## src/rtl/mult_share_ctrl.sv

```systemverilog
// mult_share_ctrl: round-robin sharing of one pipelined unsigned 16x16
// multiplier core among NUM_REQ requesters of signed operand pairs.
// Operands are converted to magnitudes on issue. An owner/sign tag follows
// each product through the core latency, and the sign-corrected product
// returns to its owner with a one-cycle one-hot strobe.
module mult_share_ctrl #(
  parameter int NUM_REQ      = 4,
  parameter int MULT_LATENCY = 3
) (
  input  logic                   CLK,
  input  logic                   RST_N,
  input  logic                   issue_en,
  input  logic [NUM_REQ-1:0]     req_valid,
  input  logic [16*NUM_REQ-1:0]  req_a,
  input  logic [16*NUM_REQ-1:0]  req_b,
  output logic [NUM_REQ-1:0]     req_ready,
  output logic [NUM_REQ-1:0]     res_valid,
  output logic [31:0]            res_p,
  output logic                   busy,
  output logic [15:0]            mult_a,
  output logic [15:0]            mult_b,
  input  logic [31:0]            mult_p
);

  localparam int IDX_W = (NUM_REQ > 1) ? $clog2(NUM_REQ) : 1;

  // Owner and sign of one issued product, travelling alongside the core.
  typedef struct packed {
    logic             valid;
    logic [IDX_W-1:0] owner;
    logic             neg;
  } tag_t;

  // Two's-complement magnitude; -32768 maps to 0x8000 as an unsigned value.
  function automatic logic [15:0] mag16(input logic [15:0] x);
    return x[15] ? (~x + 16'd1) : x;
  endfunction

  logic [IDX_W-1:0]   r_rr;
  logic [15:0]        r_mult_a;
  logic [15:0]        r_mult_b;
  logic [NUM_REQ-1:0] r_res_valid;
  logic [31:0]        r_res_p;
  // Stage 0 sits beside mult_a/mult_b; stages 1..MULT_LATENCY mirror the core.
  tag_t               r_tag [MULT_LATENCY+1];

  logic               w_found;
  logic [IDX_W-1:0]   w_grant_idx;
  logic [NUM_REQ-1:0] w_grant;
  logic               w_accept;
  logic [15:0]        w_sel_a;
  logic [15:0]        w_sel_b;
  tag_t               w_out_tag;
  logic [NUM_REQ-1:0] w_owner_oh;
  logic               w_busy;

  // Round-robin search starting at r_rr, wrapping modulo NUM_REQ.
  always_comb begin
    int j;
    // NOTE: every variable gets a value before any conditional assignment,
    // so no path leaves it unassigned and no latch is inferred.
    j           = 0;
    w_found     = 1'b0;
    w_grant_idx = '0;
    w_grant     = '0;
    for (int k = 0; k < NUM_REQ; k++) begin
      j = int'(r_rr) + k;
      if (j >= NUM_REQ) j = j - NUM_REQ;
      if (!w_found && req_valid[j]) begin
        w_found     = 1'b1;
        w_grant_idx = j[IDX_W-1:0];
      end
    end
    if (w_found) w_grant[w_grant_idx] = 1'b1;
  end

  // Grant is suppressed while held in reset or while issuing is disabled.
  assign req_ready = (RST_N && issue_en) ? w_grant : '0;
  assign w_accept  = |(req_valid & req_ready);
  assign w_sel_a   = req_a[16*w_grant_idx +: 16];
  assign w_sel_b   = req_b[16*w_grant_idx +: 16];

  // Round-robin pointer moves past the requester just served.
  always_ff @(posedge CLK or negedge RST_N) begin
    if (!RST_N) begin
      r_rr <= '0;
    end else if (w_accept) begin
      // NOTE: state registers use non-blocking assignments so every flop
      // samples pre-edge values regardless of statement order.
      if (int'(w_grant_idx) == NUM_REQ - 1) r_rr <= '0;
      else                                  r_rr <= w_grant_idx + 1'b1;
    end
  end

  // Issue stage: operand magnitudes to the core plus the matching tag.
  always_ff @(posedge CLK or negedge RST_N) begin
    if (!RST_N) begin
      r_mult_a <= '0;
      r_mult_b <= '0;
      r_tag[0] <= '0;
    end else begin
      r_tag[0] <= '{valid: w_accept, owner: w_grant_idx,
                    neg: w_sel_a[15] ^ w_sel_b[15]};
      if (w_accept) begin
        r_mult_a <= mag16(w_sel_a);
        r_mult_b <= mag16(w_sel_b);
      end
    end
  end

  // Tag delay line aligned with the core latency.
  always_ff @(posedge CLK or negedge RST_N) begin
    if (!RST_N) begin
      // NOTE: this small tag array is reset so that products issued before
      // reset can never produce a strobe afterwards.
      for (int i = 1; i <= MULT_LATENCY; i++) r_tag[i] <= '0;
    end else begin
      for (int i = 1; i <= MULT_LATENCY; i++) r_tag[i] <= r_tag[i-1];
    end
  end

  assign w_out_tag = r_tag[MULT_LATENCY];

  // One-hot owner decode of the tag leaving the delay line.
  always_comb begin
    w_owner_oh = '0;
    w_owner_oh[w_out_tag.owner] = 1'b1;
  end

  // Result stage: sign correction and one-cycle strobe to the owner.
  always_ff @(posedge CLK or negedge RST_N) begin
    if (!RST_N) begin
      r_res_valid <= '0;
      r_res_p     <= '0;
    end else if (w_out_tag.valid) begin
      r_res_valid <= w_owner_oh;
      r_res_p     <= w_out_tag.neg ? (~mult_p + 32'd1) : mult_p;
    end else begin
      r_res_valid <= '0;
    end
  end

  // Busy from registered state only: any tag in flight or a strobe now.
  always_comb begin
    w_busy = |r_res_valid;
    for (int i = 0; i <= MULT_LATENCY; i++) w_busy = w_busy | r_tag[i].valid;
  end

  assign mult_a    = r_mult_a;
  assign mult_b    = r_mult_b;
  assign res_valid = r_res_valid;
  assign res_p     = r_res_p;
  assign busy      = w_busy;

endmodule
```

## config.mk

```make
export PLATFORM = asap7
export DESIGN_NAME = mult_share_ctrl
export DESIGN_NICKNAME = d
export VERILOG_FILES = /design/src/rtl/mult_share_ctrl.sv
export SDC_FILE = /design/constraint.sdc
export NUM_CORES = 1
export LEC_CHECK = 0
export BUFFER_PORTS_ARGS = -buffer_cell BUFx2_ASAP7_75t_R
export CORE_ASPECT_RATIO = 1.5
export CORE_MARGIN = 2.5
export CORE_UTILIZATION = 38
export CORNER = TC
export CTS_BUF_LIST = BUFx8_ASAP7_75t_R
export CTS_CLUSTER_DIAMETER = 20
export DETAILED_ROUTE_END_ITERATION = 7
export PLACE_DENSITY = 0.68
export SYNTH_ARGS = -nofsm -noshare
export SYNTH_HDL_FRONTEND = slang
export SYNTH_SLANG_ARGS = --single-unit
```

## constraint.sdc

```tcl
# times in ps, capacitances in fF
create_clock -name CLK -period 465 [get_ports CLK]
set_input_delay 93 -clock CLK [delete_from_list [all_inputs] [get_ports CLK]]
set_output_delay 93 -clock CLK [all_outputs]
set_load 3 [all_outputs]
```

==> flow_metrics.tcl, run 1 <==
set metrics [dict create \
    grt_first_pass_wirelength_um 4140 \
    place_congestion 0.547 \
    via_count 8186 \
    cts-root-buf "BUFx8" \
    p_sw_frac 0.400 \
    start_util 0.389 \
    ctsHtreeMaxLevel 3 \
    critical-path-max-stage-delay_ps 80 \
    io_pins 240 \
    die_w_um 18.6 \
    grt-ovfl-total 0 \
    final_net_count 1264 \
    avgRoutedWirePerCell_um 2.22 \
    dp_hpwl_um 2360 \
    timing.final.ws_setup_ps 16.2 \
    crit_path_end_kind "output pin" \
    synth_top_area_frac 0.309 \
    portBuffers 239 \
    cts-hold-fix-buffers 0 \
    ys_top_cells_by_count "INVx1, DFFASRHQNx1, OA211x2, NAND2x1, AO211x2" \
    critPathBufInv 5 \
    ant_nets 0 \
    grt_pass1_vias 7580 \
    grt_max_degree 70 \
    preCtsSetupSlack_ps -7.87 \
    synth_top_cell_by_area "DFFASRHQNx1" \
    p_leak_nw 93.1 \
    p_sw_mw 0.661 \
    clock-skew-final_ps 3.42 \
    design_area_um2 134 \
    first_pass_iters 4 \
    synth.distinct_cells 36 \
    synth.most_common_cell "INVx1" \
    fin_crit_ps 449 \
    rows 74 \
    clock_path_buffers 2 \
    cts.clk_slew.worst_paths_ps 17 \
    cts_resized 0 \
    status "finished, final reports clean" \
    core_area_um2 271 \
    max-slew-margin-rel 0.296 \
    netlist_instances 764 \
    fp.dieH_um 25.4 \
    grt_use_total 0.0688 \
    hold_violations 0 \
    crit_path_max_fanout 19 \
    cp_data_required_time_ps 372 \
    dieArea_um2 472 \
    crit_chain "NAND2x1 -> AO21x1 -> BUFx6f -> OAI21x1 -> BUFx6f -> BUFx6f -> BUFx3 -> AND3x1 -> BUFx2" \
    drv_cap 0 \
    synth_area_leaders "DFFASRHQNx1, AO211x2, OA211x2, XNOR2x2, NAND2x1" \
    seq_area_frac_synth 0.309 \
    max_freq_mhz 2230 \
    final_core_util 0.497 \
    power-per-cell-area_nw_per_um2 12300 \
    yosys_register_bits 86 \
    route.final.wire_length_um 2770 \
    cp_top_family "buffers and inverters" \
    drc_errors 0 \
    crit_top_cell "BUFx6f" \
    n_antenna_cell 0 \
    peakVddDrop_mv 2.58 \
    crit_type "reg -> out" \
    startpoint_type "register" \
    drtIter0Drc 243 \
    tightestPinTransition_ps 225 \
    rsz0062_at_grt "no" \
    clockPowerShare 0.099 \
    cts.sinks 86 \
    fillCellCount 1357 \
    viasPerCell 6.55 \
    clk_latency_ps 56 \
    synth.avg_cell_area_um2 0.138 \
    seq_power_share 0.232 \
    yosysWarningCount 1 \
    area.growth.synth_to_final_pct 27.5 \
    p_int_mw 0.991 \
    drv_slew 0 \
    cts_buffers 9 \
    drive_above_1_share 0.534 \
    min-delay-path-class "in -> async" \
    setup_viol 0 \
    placed_cell_area_um2 132 \
    async_flop_share 1.00 \
    cts_tree "done" \
    fin_crit_sh 0.965 \
    synth_ff_type "DFFASRHQNx1" \
    pwr-share-comb 0.669 \
    synth.cell_area_um2 105 \
    arrival_ps 356 \
    crit_slowest_cell "DFFASRHQNx1" \
]
## cell type report
class	count	area (um2)	share of cell area
flip-flops and latches	86	32.6	0.242
clock buffers	11	1.92	0.0143
well taps	148	4.32	0.0321
tie cells	86	3.76	0.0280
clock inverters	5	0.394	0.00293
repair buffers	298	23.4	0.174
multi-input cells	512	63.5	0.472
inverters	104	4.59	0.0342
## worst reg2reg max path, delay by kind of cell, from the launching register on
| kind | cells | stage delay (ps) |
|---|---|---|
| AO/OA/AOI/OAI | 4 | 176 |
| flip-flops | 1 | 76 |
| buffers and inverters | 2 | 58 |
| AND/OR/NAND/NOR | 3 | 118 |
## what timing repair did
action / CTS / global route
endpoints found under the setup margin: 0 / 1
endpoints found under the hold margin: 0 / 0
setup buffers: 0 / 4
## state kept, by name, summed over array words and instances (netlist names)
| name | count |
|---|---|
| r_rr | 2 |
| res_p | 32 |
| r_tag | 16 |
| mult_a | 16 |
| res_valid | 4 |
| mult_b | 16 |
## layer usage
metal  global-route usage  wire length (um)
M4                 0.0672               548
M7                      0                 0
M2                  0.129               952
M5                 0.0236               102
M6                      0                 0
M3                  0.123              1170
## worst paths after layout
path                       depth (start not counted)  slack (ps)                      to           startpoint
max in group asynchronous                          2         285  mult_b[13]$_DFFE_PN0P_                RST_N
hold / removal                                     1          42     r_tag[15]$_DFF_PN0_                RST_N
setup reg to reg                                   9          19  mult_b[12]$_DFFE_PN0P_  r_rr[1]$_DFFE_PN0P_
setup / recovery                                   9          16            req_ready[0]  r_rr[0]$_DFFE_PN0P_
hold reg to reg                                    1          43      r_tag[0]$_DFF_PN0_   r_tag[4]$_DFF_PN0_
min in group CLK                                   1          43      r_tag[0]$_DFF_PN0_   r_tag[4]$_DFF_PN0_
## placed cells by master, fill, tap and decap left out, drive strengths merged
cell type	count
OR4	15
XOR2	5
AND5	1
AND3	31
AOI21	7
AO22	9
OR3	19
BUF	309
XNOR2	36
AO211	59
OR2	4
OA211	76
AOI221	3
AO21	36
NAND3	1
OAI21	18
TIEHI	86
NOR3	2
AND4	6
INV	109
OA31	9
AO222	5
OA21	42
OR5	9
AO221	1
NAND2	64
AND2	35
DFFASRHQN	86
OAI22	1
AOI211	3
NOR2	15
## power by group through the flow
stage	logic, mW	clock network, mW	registers (mW)
4_1_cts	1.11	0.168	0.383
3_5_place_dp	1.11	0	0.388
6_report	1.10	0.164	0.383
5_1_grt	1.16	0.174	0.388
2_1_floorplan	0.880	0	0.380
3_3_place_gp	1.11	0	0.387
## cell families after synthesis
family	after synthesis	share of synthesized area
AO/OA/AOI/OAI	269	0.365
XOR/XNOR	41	0.0624
buffers and inverters	165	0.0880
flip-flops	86	0.309
other	1	0.000415
AND/OR/NAND/NOR	202	0.175
## through the flow
| stage | instances | TNS [ps] | total power, mW | hold WS, ps |
|---|---|---|---|---|
| final | 1250 | 0 | 1.65 | 41.7 |
| after global routing | 1250 | 0 | 1.72 | 41.4 |
| after CTS | 1246 | 0 | 1.67 | 40.8 |
| after detailed placement | 1230 | -12.3 | 1.50 | 47.0 |
| after global placement | 1230 | -3.14 | 1.49 | 46.7 |
| after floorplan | 849 | 0 | 1.26 | 46.6 |
Power figures use the tool's default switching activity.
==> run 2, diff against run 1 <==
--- a/config.mk
+++ b/config.mk
@@ -6,4 +6,5 @@
 export NUM_CORES = 1
 export LEC_CHECK = 0
+export ABC_CLOCK_PERIOD_IN_PS = 465
 export BUFFER_PORTS_ARGS = -buffer_cell BUFx2_ASAP7_75t_R
 export CORE_ASPECT_RATIO = 1.5
==> constraint.sdc (replaced) <==
# times in ps, capacitances in fF
create_clock -name CLK -period 465 [get_ports CLK]
set_input_delay 93 -clock CLK [delete_from_list [all_inputs] [get_ports CLK]]
set_output_delay 93 -clock CLK [all_outputs]
set_load 1 [all_outputs]
==> run 2 against run 1 <==
Sequential power is essentially flat. Register-to-register slack improved by 7 ps. Power fell by 3.6%. Clock skew hardly changed. Wire length is 0.25% lower. Hold slack worse by 0.16 ps. Largest power group unchanged. Critical path type unchanged. Count of clock-buffer cells in the layout is the same. Sequential share of layout area increased by 0.063 points. Maximum frequency barely moved. Combinational power fell by 5%. Utilization is 0.13 points lower. Worst setup slack lost 0.28 ps.
==> flow_metrics.tcl, run 2 (synthesis gave the netlist of run 1 again) <==
set metrics [dict create \
    cts-hold-fix-buffers 0 \
    holdWs_ps 41.6 \
    cp_data_required_time_ps 372 \
    stdcell_count 1246 \
    start_util 0.389 \
    cts.sinks 86 \
    worstSetupEndpoint "req_ready[0]" \
    worst_r2r_path_depth 11 \
    place_congestion 0.547 \
    crit_path_end_kind "output pin" \
    max_freq_mhz 2230 \
    ctsHtreeMaxLevel 3 \
    largest_reg_flops 32 \
    grt_first_pass_wirelength_um 4140 \
    drive_above_1_share 0.532 \
    avgRoutedWirePerCell_um 2.22 \
    timing.rr.start "r_rr[0]$_DFFE_PN0P_" \
    area.growth.synth_to_final_pct 27.2 \
    arrival_ps 356 \
    viasPerCell 6.56 \
    die_w_um 18.6 \
    power_mw 1.59 \
    startpoint_type "register" \
    status "finished, final reports clean" \
    reg2reg_to "mult_b[12]$_DFFE_PN0P_" \
    preCtsSetupSlack_ps -7.87 \
    grt_use_total 0.0688 \
    cts_resized 0 \
    cts-root-buf "BUFx8" \
    fp.dieH_um 25.4 \
    drtIter0Drc 264 \
    setup.worst_path.start "r_rr[1]$_DFFE_PN0P_" \
    p_leak_nw 92.5 \
    grt_max_degree 70 \
    cts.clk_slew.worst_paths_ps 17 \
    fin_crit_sh 0.966 \
    io_pins 240 \
    rsz0062_at_grt "no" \
    portBuffers 239 \
    final_net_count 1260 \
    max-slew-margin-rel 0.302 \
    crit_type "reg -> out" \
    core_area_um2 271 \
    crit_path_max_fanout 19 \
    power-per-cell-area_nw_per_um2 11900 \
    dieArea_um2 472 \
    post-place-cells 1230 \
    rows 74 \
    hold_violations 0 \
    fin_crit_ps 449 \
    drc_errors 0 \
    cts_buffers 9 \
    grt-ovfl-total 0 \
    r2r_slack_ps 26 \
    post-cts-setup-buffer-count 0 \
    setup_viol 0 \
    route.final.wire_length_um 2770 \
    n_antenna_cell 0 \
    final_common_cell "BUFx2" \
    clock-skew-final_ps 3.42 \
    drv_cap 0 \
    timing.final.ws_setup_ps 15.9 \
    tightestPinTransition_ps 223 \
    dp_hpwl_um 2360 \
    final_core_util 0.495 \
    via_count 8179 \
    min-delay-path-class "in -> async" \
    grt_pass1_vias 7580 \
    peakVddDrop_mv 2.39 \
    mostFrequentLayoutCells "BUFx2, INVx1, DFFASRHQNx1, TIEHIx1, OA211x2" \
    cts_tree "done" \
    first_pass_iters 4 \
    clk_latency_ps 56 \
    clock_path_buffers 2 \
    drv_slew 0 \
    ant_nets 0 \
]
==> run 2: through the flow <==
| stage | setup TNS (ps) | area [um2] |
|---|---|---|
| floorplan | 0 | 109 |
| global placement | -3.14 | 132 |
| detailed placement | -12.3 | 132 |
| CTS | 0 | 134 |
| global route | 0 | 134 |
| finish | 0 | 134 |
==> run 2: worst min-delay path by stage <==
stage	from	to	slack [ps]	cells past startpoint
2_1_floorplan	r_tag[4]$_DFF_PN0_	r_tag[0]$_DFF_PN0_	47	1
5_1_grt	RST_N	r_tag[15]$_DFF_PN0_	41	1
6_report	RST_N	r_tag[15]$_DFF_PN0_	42	1
4_1_cts	RST_N	r_tag[15]$_DFF_PN0_	41	1
3_3_place_gp	r_tag[9]$_DFF_PN0_	r_tag[5]$_DFF_PN0_	47	1
3_5_place_dp	r_tag[13]$_DFF_PN0_	r_tag[9]$_DFF_PN0_	47	1
==> run 2: layout make-up <==
cell class	instances	area, um2
Clock buffer	11	1.92
Clock inverter	5	0.394
Fill cell	1355	137
Inverter	104	4.59
Multi-Input combinational cell	512	63.5
Sequential cell	86	32.6
Tap cell	148	4.32
Tie cell	86	3.76
Timing Repair Buffer	294	23.0
==> run 2: worst max-delay path, cell delays in order (launching register included) <==
cell and delay (ps):
DFFASRHQNx1 76, OA211x2 62, OAI21x1 28, BUFx6f 31
BUFx6f 27, BUFx3 22, AND3x1 25, BUFx2 20
==> run 2: routing by layer <==
metal | vias to the layer above | wire [um] | global-route usage
M5 | 0 | 102 | 0.0236
M1 | 3275 | - | -
M3 | 523 | 1170 | 0.123
M2 | 4307 | 949 | 0.129
M6 | 0 | 0 | 0
M4 | 74 | 545 | 0.0672
M7 | - | 0 | 0
==> run 2: power by group <==
group	switching, mW	internal [mW]	total (mW)
combinational	0.477	0.568	1.04
clock	0.0794	0.0847	0.164
sequential	0.0484	0.335	0.383
==> run 3, diff against run 2 <==
Settings changed: PLACE_DENSITY 0.68 to not set, PLACE_DENSITY_LB_ADDON set to 0.15, SLEW_MARGIN set to 30.
==> run 3 against run 2 <==
Combinational power up 6%. Global-route usage is 0.49 points higher. Register-to-register slack better by 2 ps. Critical path depth is 3 higher. Die area is the same. Non-clock buffer count rose by 29. Sequential share of layout area decreased by 0.47 points. Maximum frequency grew 2.8%. Clock power barely moved. Via count increased by 2.4%. Utilization up 0.97 points. Count of clock-buffer cells in the layout did not move.
==> flow_metrics.tcl, run 3 (synthesis gave the netlist of run 1 again) <==
set metrics [dict create \
    cts-root-buf "BUFx8" \
    wl_m4_um 569 \
    r2r_slack_ps 28 \
    cts_tree "done" \
    setup-tns-final_ps 0 \
    io_pins 240 \
    crit_slowest_cell "DFFASRHQNx1" \
    peakVddDrop_mv 2.75 \
    clock_path_buffers 2 \
    final_common_cell "BUFx2" \
    first_pass_iters 4 \
    clk_latency_ps 57 \
    crit_path_end_kind "register" \
    cp_data_required_time_ps 515 \
    mostFrequentLayoutCells "BUFx2, INVx1, DFFASRHQNx1, TIEHIx1, OA211x2" \
    critical-path-max-stage-delay_ps 69 \
    stdcell_count 1275 \
    max-slew-margin-rel 0.454 \
    ctsHtreeMaxLevel 3 \
    fin_crit_sh 0.939 \
    portBuffers 239 \
    clock-skew-final_ps 3.59 \
    rows 74 \
    cts.clk_slew.worst_paths_ps 18 \
    area.growth.synth_to_final_pct 29.7 \
    drtIter0Drc 211 \
    arrival_ps 486 \
    grt_use_total 0.0737 \
    status "finished, final reports clean" \
    dieArea_um2 472 \
    crit_path_max_fanout 43 \
    post-place-cells 1257 \
    rsz0062_at_grt "no" \
    m3_length_um 1270 \
    max_freq_mhz 2290 \
    drv_cap 0 \
    crit_chain "BUFx3 -> AO21x2 -> BUFx6f -> BUFx3 -> OA211x2 -> AO211x2 -> AND2x2 -> OA31x2 -> OR4x1 -> OA211x2" \
    n_antenna_cell 0 \
    setup_viol 0 \
    min-delay-path-class "reg -> reg" \
    place_congestion 0.557 \
    wirelength_m2_um 982 \
    drive_above_1_share 0.546 \
    cts.sinks 86 \
    grt_max_degree 87 \
    start_util 0.389 \
    viasPerCell 6.57 \
    fp.dieH_um 25.4 \
    core_area_um2 271 \
    hold_violations 0 \
    fin_crit_ps 437 \
    power-per-cell-area_nw_per_um2 12100 \
    largest_reg_flops 32 \
    final_net_count 1289 \
    ant_nets 0 \
    drv_slew 0 \
    grt_pass1_vias 7904 \
    grt_first_pass_wirelength_um 4400 \
    avgRoutedWirePerCell_um 2.29 \
    p_leak_nw 96.4 \
    die_w_um 18.6 \
    via_count 8373 \
    crit_type "reg -> reg" \
    grt-ovfl-total 0 \
    tightestPinTransition_ps 175 \
    cts_buffers 9 \
    drc_errors 0 \
    route.final.wire_length_um 2920 \
    dp_hpwl_um 2470 \
    startpoint_type "register" \
]
-- run 3: timing repair --
item | CTS | global route
gates cloned | 0 | 0
hold buffers | 0 | 0
setup endpoints to repair | 2 | 2
gates resized for setup | 0 | 1
setup buffers | 1 | 1
-- run 3: routing by layer --
| metal | GRT usage | share of wire | up-vias |
|---|---|---|---|
| M1 | - | - | 3333 |
| M2 | 0.136 | 0.34 | 4487 |
| M3 | 0.135 | 0.44 | 473 |
| M4 | 0.0741 | 0.19 | 80 |
| M5 | 0.0204 | 0.032 | 0 |
| M6 | 0 | 0 | 0 |
| M7 | 0 | 0 | - |
-- run 3: layout make-up --
cell class	count	area [um2]
Fill cell	1499	134
Sequential cell	86	32.6
Tap cell	148	4.32
Timing Repair Buffer	323	25.6
Inverter	104	4.61
Clock buffer	11	1.92
Multi-Input combinational cell	512	63.5
Tie cell	86	3.76
Clock inverter	5	0.394
-- run 3: final timing paths --
| kind | startpoint | end | depth (start not counted) |
|---|---|---|---|
| worst max-delay path | r_rr[0]$_DFFE_PN0P_ | mult_b[9]$_DFFE_PN0P_ | 10 |
| worst min-delay path | r_tag[4]$_DFF_PN0_ | r_tag[0]$_DFF_PN0_ | 1 |
| worst max register to register | r_rr[0]$_DFFE_PN0P_ | mult_b[9]$_DFFE_PN0P_ | 10 |
| worst min register to register | r_tag[4]$_DFF_PN0_ | r_tag[0]$_DFF_PN0_ | 1 |
| max in group asynchronous | RST_N | res_p[20]$_DFFE_PN0P_ | 2 |
| min in group asynchronous | RST_N | r_tag[11]$_DFF_PN0_ | 2 |
-- run 3: power by group --
group	total (mW)	leakage, nW	switching [mW]	internal [mW]
sequential	0.380	15.4	0.0459	0.334
combinational	1.10	77.9	0.495	0.607
clock	0.166	3.06	0.0815	0.0847
-- run 3: critical path, delay by kind of cell (launching register included) --
family	cells	cell delay, ps
AOI/OAI and AO/OA	5	177
and+or+nand+nor	2	66
DFF	1	69
buffers and inverters	3	100
-- run 3: metrics by stage --
stage	total power [mW]	hold WS, ps	setup slack (ps)	utilization	area [um2]
5_1_grt	1.73	45.1	10.7	0.505	137
6_report	1.65	44.4	28.2	0.505	137
3_5_place_dp	1.50	47.0	1.69	0.496	134
3_3_place_gp	1.49	47.0	3.91	0.496	134
2_1_floorplan	1.20	46.6	11.1	-	109
4_1_cts	1.66	45.2	7.58	0.505	137
